**config.mk**
```make
export PLATFORM = ihp-sg13g2
export DESIGN_NAME = sprite_scan_renderer
export DESIGN_NICKNAME = d
export VERILOG_FILES = /design/src/rtl/sprite_scan_renderer.sv
export SDC_FILE = /design/constraint.sdc
export NUM_CORES = 1
export LEC_CHECK = 0
export ABC_CLOCK_PERIOD_IN_PS = 2000
export BUFFER_PORTS_ARGS = -buffer_cell sg13g2_buf_2
export CAP_MARGIN = 20
export CORE_ASPECT_RATIO = 1.75
export CORE_MARGIN = 20
export CORE_UTILIZATION = 53
export DETAILED_ROUTE_END_ITERATION = 12
export PLACE_DENSITY_LB_ADDON = 0.1
export SLEW_MARGIN = 0
export SYNTH_ARGS = -nofsm -noshare
export SYNTH_HDL_FRONTEND = slang
export SYNTH_SLANG_ARGS = --single-unit
```
**constraint.sdc**
```tcl
create_clock -name clk -period 2 [get_ports clk]
set_input_delay 0.2 -clock clk [delete_from_list [all_inputs] [get_ports clk]]
set_output_delay 0.2 -clock clk [all_outputs]
set_load 0.05 [all_outputs]
```
**src/rtl/sprite_scan_renderer.sv**
```systemverilog
// rtl/sprite_scan_renderer.sv - 32x32 one-bit sprite row fetch and per-pixel shifter for the VGA output stage
//
// Purpose: fetches the sprite ROM row for the next line during horizontal
// blank, then shifts it out one bit per pixel strobe starting at the sprite X.
// Sprite position updates are handshaken into a pending register and only
// become active at frame_start, so a sprite never tears mid-frame.
//
// Ports:
//   clk, rst_n            clock, asynchronous active-low reset
//   pix_en                pixel strobe; hcount/vcount advance when high
//   hcount, vcount        beam position from the timing generator
//   frame_start           one-cycle pulse at the start of line 0
//   pos_valid/pos_ready   position offer handshake; pos_x/pos_y = top-left
//   addRom / dataRom      registered ROM row address / combinational row data
//   mirror                (SPRITE_MIRROR_EN only) 1 = draw row LSB-first
//   pixel_on              registered sprite pixel for the current column
//   busy                  FSM not idle
//
// Build option: define SPRITE_MIRROR_EN to add the mirror input.

module sprite_scan_renderer #(
    parameter int H_ACTIVE = 640,
    parameter int V_ACTIVE = 480,
    parameter int V_TOTAL  = 525,
    parameter int COORD_W  = 10
) (
    input  logic               clk,
    input  logic               rst_n,
    input  logic               pix_en,
    input  logic [COORD_W-1:0] hcount,
    input  logic [COORD_W-1:0] vcount,
    input  logic               frame_start,
    input  logic               pos_valid,
    input  logic [COORD_W-1:0] pos_x,
    input  logic [COORD_W-1:0] pos_y,
`ifdef SPRITE_MIRROR_EN
    input  logic               mirror,
`endif
    output logic               pos_ready,
    output logic [4:0]         addRom,
    input  logic [31:0]        dataRom,
    output logic               pixel_on,
    output logic               busy
);

    localparam logic [COORD_W-1:0] H_ACT  = COORD_W'(H_ACTIVE);
    localparam logic [COORD_W-1:0] V_LAST = COORD_W'(V_TOTAL - 1);
    localparam logic [COORD_W:0]   V_TOT  = (COORD_W + 1)'(V_TOTAL);
    // A geometry with more visible than total lines, or a visible width that
    // does not fit the coordinate width, can never render; disable hits.
    localparam bit GEOM_OK = (V_ACTIVE <= V_TOTAL) && (H_ACTIVE < (1 << COORD_W));

    typedef enum logic [2:0] {
        S_IDLE,
        S_FETCH,
        S_LOAD,
        S_WAIT_X,
        S_DRAW
    } state_t;

    // ---------------- position registers ----------------
    logic               pend_full_q, pend_full_d;
    logic [COORD_W-1:0] pend_x_q, pend_x_d, pend_y_q, pend_y_d;
    logic [COORD_W-1:0] act_x_q, act_x_d, act_y_q, act_y_d;
    logic               accept;

    assign pos_ready = ~pend_full_q;
    assign accept    = pos_valid & ~pend_full_q;

    always_comb begin
        pend_full_d = pend_full_q;
        pend_x_d    = pend_x_q;
        pend_y_d    = pend_y_q;
        act_x_d     = act_x_q;
        act_y_d     = act_y_q;
        if (frame_start && pend_full_q) begin
            act_x_d     = pend_x_q;
            act_y_d     = pend_y_q;
            pend_full_d = 1'b0;
        end
        // A handshake in the same cycle as a commit refills the pending slot.
        if (accept) begin
            pend_x_d    = pos_x;
            pend_y_d    = pos_y;
            pend_full_d = 1'b1;
        end
    end

    always_ff @(posedge clk or negedge rst_n) begin
        if (!rst_n) begin
            pend_full_q <= 1'b0;
            pend_x_q    <= '0;
            pend_y_q    <= '0;
            act_x_q     <= '0;
            act_y_q     <= '0;
        end else begin
            pend_full_q <= pend_full_d;
            pend_x_q    <= pend_x_d;
            pend_y_q    <= pend_y_d;
            act_x_q     <= act_x_d;
            act_y_q     <= act_y_d;
        end
    end

    // ---------------- next-line row hit ----------------
    logic [COORD_W-1:0] nxt;
    logic [COORD_W:0]   row_off;
    logic               row_hit;
    logic               fetch_go;

    // A sprite placed near the bottom of the frame continues onto the top
    // lines after vcount wraps, so the row offset is taken modulo V_TOTAL.
    // Lines above the sprite still land far outside 0..31 and miss.
    always_comb begin
        nxt = (vcount == V_LAST) ? '0 : vcount + 1'b1;
        if (nxt < act_y_q) begin
            row_off = {1'b0, nxt} + V_TOT - {1'b0, act_y_q};
        end else begin
            row_off = {1'b0, nxt} - {1'b0, act_y_q};
        end
    end

    assign row_hit  = GEOM_OK && (row_off[COORD_W:5] == '0);
    assign fetch_go = pix_en && (hcount == H_ACT) && row_hit;

    // ---------------- fetch / draw FSM ----------------
    state_t      state_q;
    logic [4:0]  addr_q;
    logic [31:0] shreg_q;
    logic [5:0]  cnt_q;
    logic        pixel_q;
    logic        out_bit;
    logic [31:0] shreg_shift;

`ifdef SPRITE_MIRROR_EN
    logic mirror_q;
    assign out_bit     = mirror_q ? shreg_q[0] : shreg_q[31];
    assign shreg_shift = mirror_q ? {1'b0, shreg_q[31:1]} : {shreg_q[30:0], 1'b0};
`else
    assign out_bit     = shreg_q[31];
    assign shreg_shift = {shreg_q[30:0], 1'b0};
`endif

    always_ff @(posedge clk or negedge rst_n) begin
        if (!rst_n) begin
            state_q <= S_IDLE;
            addr_q  <= '0;
            shreg_q <= '0;
            cnt_q   <= '0;
            pixel_q <= 1'b0;
`ifdef SPRITE_MIRROR_EN
            mirror_q <= 1'b0;
`endif
        end else begin
            case (state_q)
                S_IDLE: begin
                    if (fetch_go) begin
                        addr_q  <= row_off[4:0];
                        state_q <= S_FETCH;
                    end
                end
                S_FETCH: begin
                    shreg_q <= dataRom;
                    state_q <= S_LOAD;
                end
                S_LOAD: begin
`ifdef SPRITE_MIRROR_EN
                    mirror_q <= mirror;
`endif
                    if (pix_en && hcount == '0) begin
                        // The hcount==0 strobe is consumed here, so a sprite
                        // at X=0 must start drawing on this same strobe.
                        if (act_x_q == '0) begin
                            pixel_q <= out_bit;
                            shreg_q <= shreg_shift;
                            cnt_q   <= 6'd1;
                            state_q <= S_DRAW;
                        end else begin
                            state_q <= S_WAIT_X;
                        end
                    end
                end
                S_WAIT_X: begin
                    if (pix_en) begin
                        if (hcount == H_ACT) begin
                            // Off-screen X: give up, but still take this
                            // blank's fetch for the following line.
                            addr_q  <= row_off[4:0];
                            state_q <= fetch_go ? S_FETCH : S_IDLE;
                        end else if (hcount == act_x_q) begin
                            pixel_q <= out_bit;
                            shreg_q <= shreg_shift;
                            cnt_q   <= 6'd1;
                            state_q <= S_DRAW;
                        end
                    end
                end
                S_DRAW: begin
                    if (pix_en) begin
                        if (hcount >= H_ACT || cnt_q == 6'd32) begin
                            pixel_q <= 1'b0;
                            if (fetch_go) begin
                                addr_q <= row_off[4:0];
                            end
                            state_q <= fetch_go ? S_FETCH : S_IDLE;
                        end else begin
                            pixel_q <= out_bit;
                            shreg_q <= shreg_shift;
                            cnt_q   <= cnt_q + 6'd1;
                        end
                    end
                end
                default: begin
                    state_q <= S_IDLE;
                    pixel_q <= 1'b0;
                end
            endcase
        end
    end

    assign addRom   = addr_q;
    assign pixel_on = pixel_q;
    assign busy     = (state_q != S_IDLE);

endmodule

```
==> impl_metrics.ini, run 1 <==
[route]
ant_nets = 0
vias = 5699
viasPerCell = 6.25
dr.pass1.iters = 5
drc = 0
totalWireLength_um = 22600
drtIter0Drc = 284
wire_per_inst_um = 24.8

[synth]
ys_types = 29
syn_avg_cell_area_sq_um = 15.0
synthesis.area_sq_um = 10300
ys_seq_elements = 88
synth_warnings = 1
postSynthCellCount = 683
synth_nets = 760
synth_seq_area_share_pct = 42.0

[finish]
area_delta_synth_final_pct = 26.2
fin_nets = 983
num_antenna_cells = 0
nFillCells = 918
drive_above_1_share_pct = 18.0
final_common_cell = buf_1
instances_no_fill = 912
layout_common_cells = buf_1 (142), buf_2 (100), dfrbpq_1 (84)

[floorplanning]
dieArea_sq_um = 32500
io-pin-count = 85
fp.dieW_um = 145
initial_core_util_pct = 55.2
tap_cells = 0
die_y_um = 224
fp.coreArea_sq_um = 18600
std_cell_rows = 47

[timing]
setup_slack_ns = 0.0924
fmax_mhz = 524
max_slew_margin_pct = 81.3
finalSetupViolCount = 0
drv_fanout = 1
skew_ns = 0.00768
max_slew.worst_pin.slew_ns = 0.468
fin_crit_sh_pct = 95.4
min_period_ns = 1.91
drv_slew = 0
hold_viol_final = 0
rsz0062_at_grt = yes

[cts]
cts_max_path_buffers = 2
cts_root_buf = buf_8
path_clk_slew_ns = 0.03
clock_latency_ns = 0.29
htreeDepth = 4
cts_tree = done
cts.sinks = 88
cts_buffers = 17

[grt]
grt_pass1_vias = 5444
grt_pass1_wl_um = 35200
grt_usage_pct = 9.40
antenna_found_initial = 0
grt.overflow.total = 0
grt_max_degree = 17

[job]
cap_violations = 0

[placed_design]
dp.cells = 874
pre_cts_ws_ns = -0.266
io_buffer_count = 84
dp_hpwl_um = 18400
gp_congestion = 0.564

[hold_path]
min-delay-path-class = primary input to flip-flop

[worst_setup_path]
r2r_slack_ns = 0.09
cp_max_fo = 5
required_ns = 2.17
end_kind = flip-flop
cp-start-kind = flip-flop
path_class = flip-flop to flip-flop
critPathArrivalTime_ns = 2.08

[power]
internal_power_w = 0.00590
power_w = 0.00842
pwr-share-seq_pct = 42.8
clockPowerShare_pct = 20.8
power.switching_w = 0.00252
leakage_nw = 438
combPwrFrac_pct = 36.5
switching_share_pct = 29.9
ir_drop_uv = 9360
powerDensity_nw_per_um2 = 650

[run_status]
violations = max-fanout violations
status = finished, violations left
[area by class of cell]
| class | count | area (sq um) | share of cell area (%) |
|---|---|---|---|
| Inverter | 26 | 151 | 1.16 |
| Multi-Input combinational cell | 515 | 5440 | 42.0 |
| Sequential cell | 88 | 4320 | 33.3 |
| Clock buffer | 17 | 749 | 5.79 |
| Timing Repair Buffer | 258 | 2250 | 17.4 |
| Clock inverter | 8 | 43.5 | 0.336 |
[cells in the mapped netlist]
library cell  instances  area (sq um)
nand2b_1              6          54.4
and3_1                1          12.7
dfrbpq_1             88          4310
xor2_1                9           131
nor3_1               15           136
nor2_1               52           377
nand4_1              10           109
buf_4                 5          72.6
o21ai_1              62           562
a21oi_1              68           617
mux2_1               49           889
buf_1                37           269
xnor2_1              29           421
buf_8                 2          47.2
or2_1                10          90.7
and3_2                1          12.7
buf_2                10          90.7
a21o_1               13           165
or4_1                 2          29.0
nand3_1              18           163
nand2_1              71           515
and4_1                6          87.1
nand3b_1              2          25.4
and2_1               10          90.7
inv_1                26           142
nor2b_1              46           417
a22oi_1              10           108
a221oi_1             12           174
nor4_1               13           142
[state kept, by name, indices dropped and copies added (netlist names)]
signal and count:
shreg_q 32, act_x_q 10, act_y_q 10, pend_x_q 10, pend_y_q 10, cnt_q 6, addRom 5, state_q 3
pend_full_q 1, pixel_on 1
[power groups by stage]
stage	registers, W	clock network (W)	logic (W)
floorplan	0.00346	0	0.00211
global placement	0.00359	0	0.00279
detailed placement	0.00361	0	0.00289
CTS	0.00359	0.00178	0.00291
global route	0.00366	0.00184	0.00339
finish	0.00360	0.00175	0.00307
[worst paths after layout]
kind | start | to | cells after the start
max in group asynchronous | rst_n | shreg_q[20] | 3
max | act_y_q[0] | addRom[1] | 12
max reg2reg | act_y_q[0] | addRom[1] | 12
min reg2reg | shreg_q[10] | shreg_q[10] | 2
min in group asynchronous | rst_n | shreg_q[23] | 1
min | dataRom[0] | shreg_q[0] | 3
[routing by layer]
layer / up-vias / global-route usage [%] / wire length, um
Metal1: 2887 / - / -
Metal2: 2606 / 26.5 / 12600
Metal3: 204 / 12.5 / 8550
Metal4: 2 / 0.365 / 1420
Metal5: - / 0 / 5
[metrics by stage]
step	TNS [ns]	area [sq um]	hold WS, ns	util [%]
2_1_floorplan	-0.0295	10400	0.260	-
3_3_place_gp	-0.917	11800	0.270	63.7
3_5_place_dp	-1.34	11800	0.274	63.7
4_1_cts	0	12600	0.0684	68.0
5_1_grt	-0.222	13000	0.0647	69.7
6_report	0	13000	0.0863	69.7
[cells by family (layout without fill, tap and decap cells)]
kind of cell	after synthesis	count (layout)	synth area share [%]
multiplexers	49	49	8.66
XOR/XNOR	38	38	5.38
AO/OA/AOI/OAI	165	165	15.9
buffers and inverters	80	309	6.05
AND/OR/NAND/NOR	263	263	22.0
flip-flops	88	88	42.0
[repair_timing]
| item | 4_1_cts | 5_1_grt |
|---|---|---|
| hold buffers | 0 | 0 |
| hold endpoints to repair | 0 | 0 |
| pin swaps | 2 | 33 |
| setup buffers | 1 | 12 |
| setup endpoints to repair | 5 | 8 |
| gates resized for setup | 1 | 43 |
[worst max-delay path, stage by stage (launching register included)]
cell      delay [ns]
dfrbpq_2        0.20
nor2_2          0.11
o21ai_1         0.09
nor3_2          0.16
a21oi_2         0.10
a21o_2          0.16
a221oi_1        0.22
mux2_1          0.22
nor3_2          0.10
a21o_1          0.13
a22oi_1         0.09
buf_8           0.11
mux2_1          0.13
Power figures use the tool's default switching activity.
==> run 2: changes to the inputs <==
--- a/config.mk
+++ b/config.mk
@@ -6,12 +6,12 @@
 export NUM_CORES = 1
 export LEC_CHECK = 0
 export ABC_CLOCK_PERIOD_IN_PS = 2000
-export BUFFER_PORTS_ARGS = -buffer_cell sg13g2_buf_2
 export CAP_MARGIN = 20
 export CORE_ASPECT_RATIO = 1.75
 export CORE_MARGIN = 20
-export CORE_UTILIZATION = 53
+export CORE_UTILIZATION = 57
 export DETAILED_ROUTE_END_ITERATION = 12
+export DONT_BUFFER_PORTS = 1
 export PLACE_DENSITY_LB_ADDON = 0.1
 export SLEW_MARGIN = 0
 export SYNTH_ARGS = -nofsm -noshare
==> impl_metrics.ini, run 2 (same netlist as run 1, synthesis figures left out) <==
[run_status]
status = finished, violations left
violations = max-fanout violations

[grt]
grt.overflow.total = 0
grt.metal4_usage_pct = 0.448
use_metal3_pct = 12.6
grt_pass1_wl_um = 32500
grt_usage_pct = 9.41
grt_pass1_vias = 4931
grt_max_degree = 89
grt.busiest_layer = Metal2
use_metal2_pct = 26.3
antenna_found_initial = 0

[cts]
cts.sinks = 88
cts_tree = done
clock_latency_ns = 0.29
htreeDepth = 4
cts_max_path_buffers = 2
path_clk_slew_ns = 0.03
cts_buffers = 17
cts_root_buf = buf_8

[route]
drtIter0Drc = 369
dr.pass1.iters = 4
ant_nets = 0
wire_per_inst_um = 27.4
viasPerCell = 6.73
drc = 0
totalWireLength_um = 21300
vias = 5238

[placed_design]
place_area_sq_um = 10600
pre_cts_ws_ns = -0.177
gp_congestion = 0.574
dp_hpwl_um = 16600
io_buffer_count = 0

[finish]
largest_reg_flops = 32
fin_nets = 849
num_antenna_cells = 0
drive_above_1_share_pct = 8.48
final_common_cell = buf_1
layout_common_cells = buf_1 (96), dfrbpq_1 (83), nand2_1 (71)
final_area_sq_um = 11700
largest-register = shreg_q
area_delta_synth_final_pct = 13.9

[worst_setup_path]
path_buf_inv = 3
worstPathCellList = nand2b_1, nand4_1, a21o_1, a21o_1, a221oi_1, buf_2, buf_2, a21oi_1, a21o_2, buf_2, a22oi_1, xnor2_1, mux2_1
cp_top_family = compound AO/OA/AOI/OAI gates
cp_max_fo = 7
critical_path.max_stage_delay_ns = 0.22
required_ns = 2.17
cp-start-kind = flip-flop
crit_end = addRom[1]
r2r-start = act_y_q[5]
r2r_cells = 13
cpMostUsedCell = buf_2
startpoint = act_y_q[5]
critical_path_depth = 13
critPathArrivalTime_ns = 2.09
regToRegEndpoint = addRom[1]
r2r_slack_ns = 0.08
end_kind = flip-flop
path_class = flip-flop to flip-flop
cpMaxStageDelayCell = dfrbpq_2

[timing]
min_period_ns = 1.92
drv_fanout = 1
hold_viol_final = 0
drv_slew = 0
max_slew_margin_pct = 81.3
fmax_mhz = 521
finalSetupViolCount = 0
skew_ns = 0.0104
setup_slack_ns = 0.0809
max_slew.worst_pin.slew_ns = 0.469
fin_crit_sh_pct = 96.0

[hold_path]
min-delay-path-class = primary input to async pin

[floorplanning]
initial_core_util_pct = 58.6
tap_cells = 0
die_y_um = 218
dieArea_sq_um = 30800
fp.dieW_um = 141
io-pin-count = 85
std_cell_rows = 46
fp.coreArea_sq_um = 17500

[power]
ir_drop_uv = 10200
leakage_nw = 436
powerDensity_nw_per_um2 = 704

[job]
cap_violations = 0
[run 2: cell count changes in the layout (fill, tap and decap cells not counted), sizes merged]
cell / before / now
buf: 275 / 139
dlygate4sd3: 0 / 2
[run 2: worst reg2reg max path, stage by stage (launching register included)]
cell and delay (ns):
dfrbpq_2 0.22, nand2b_1 0.07, nand4_1 0.12, a21o_1 0.18, a21o_1 0.13, a221oi_1 0.16, buf_2 0.13, buf_2 0.09
a21oi_1 0.05, a21o_2 0.19, buf_2 0.11, a22oi_1 0.11, xnor2_1 0.12, mux2_1 0.12
[run 2: power by group]
part | switching [W] | internal (W)
logic | 0.00157 | 0.00129
registers | 0.000326 | 0.00329
clock network | 0.000531 | 0.00121
total | 0.00243 | 0.00579
[run 2: worst min-delay path by stage]
| stage | cells past startpoint | slack [ns] | startpoint | endpoint |
|---|---|---|---|---|
| global route | 1 | 0.004 | pos_y[4] | pend_y_q[4] |
| floorplan | 2 | 0.26 | shreg_q[10] | shreg_q[10] |
| global placement | 2 | 0.27 | shreg_q[17] | shreg_q[17] |
| detailed placement | 2 | 0.27 | shreg_q[14] | shreg_q[14] |
| CTS | 2 | 0.006 | dataRom[0] | shreg_q[0] |
| finish | 0 | 0.01 | rst_n | shreg_q[26] |
[run 2: final cells by class]
| type | instances | area, sq um |
|---|---|---|
| multi-input combinational | 515 | 5420 |
| fill | 879 | 5840 |
| clock inverter | 8 | 43.5 |
| sequential | 88 | 4320 |
| inverter | 26 | 149 |
| timing repair buffer | 124 | 1010 |
| clock buffer | 17 | 749 |
[run 2: routing by layer]
layer / share of wire, % / vias to the layer above / wire (um)
Metal5: 0 / - / 0
Metal4: 6.8 / 0 / 1450
Metal3: 39 / 222 / 8260
Metal2: 54 / 2398 / 11600
Metal1: - / 2618 / -
[run 2: stage by stage]
step / total power [W] / util [%] / hold WS, ns / TNS, ns / instances
6_report: 0.00822 / 66.7 / 0.0115 / 0 / 778
5_1_grt: 0.00868 / 66.7 / 0.00374 / -0.0137 / 778
4_1_cts: 0.00811 / 65.3 / 0.00571 / 0 / 761
3_5_place_dp: 0.00634 / 60.7 / 0.275 / -0.791 / 736
3_3_place_gp: 0.00623 / 60.7 / 0.269 / -0.632 / 736
2_1_floorplan: 0.00557 / - / 0.260 / -0.0295 / 683
[run 2: repair_timing]
item,CTS,global route
endpoints found under the setup margin,0,37
hold buffers,0,2
setup buffers,0,15
endpoints found under the hold margin,0,2
gates resized for setup,0,28
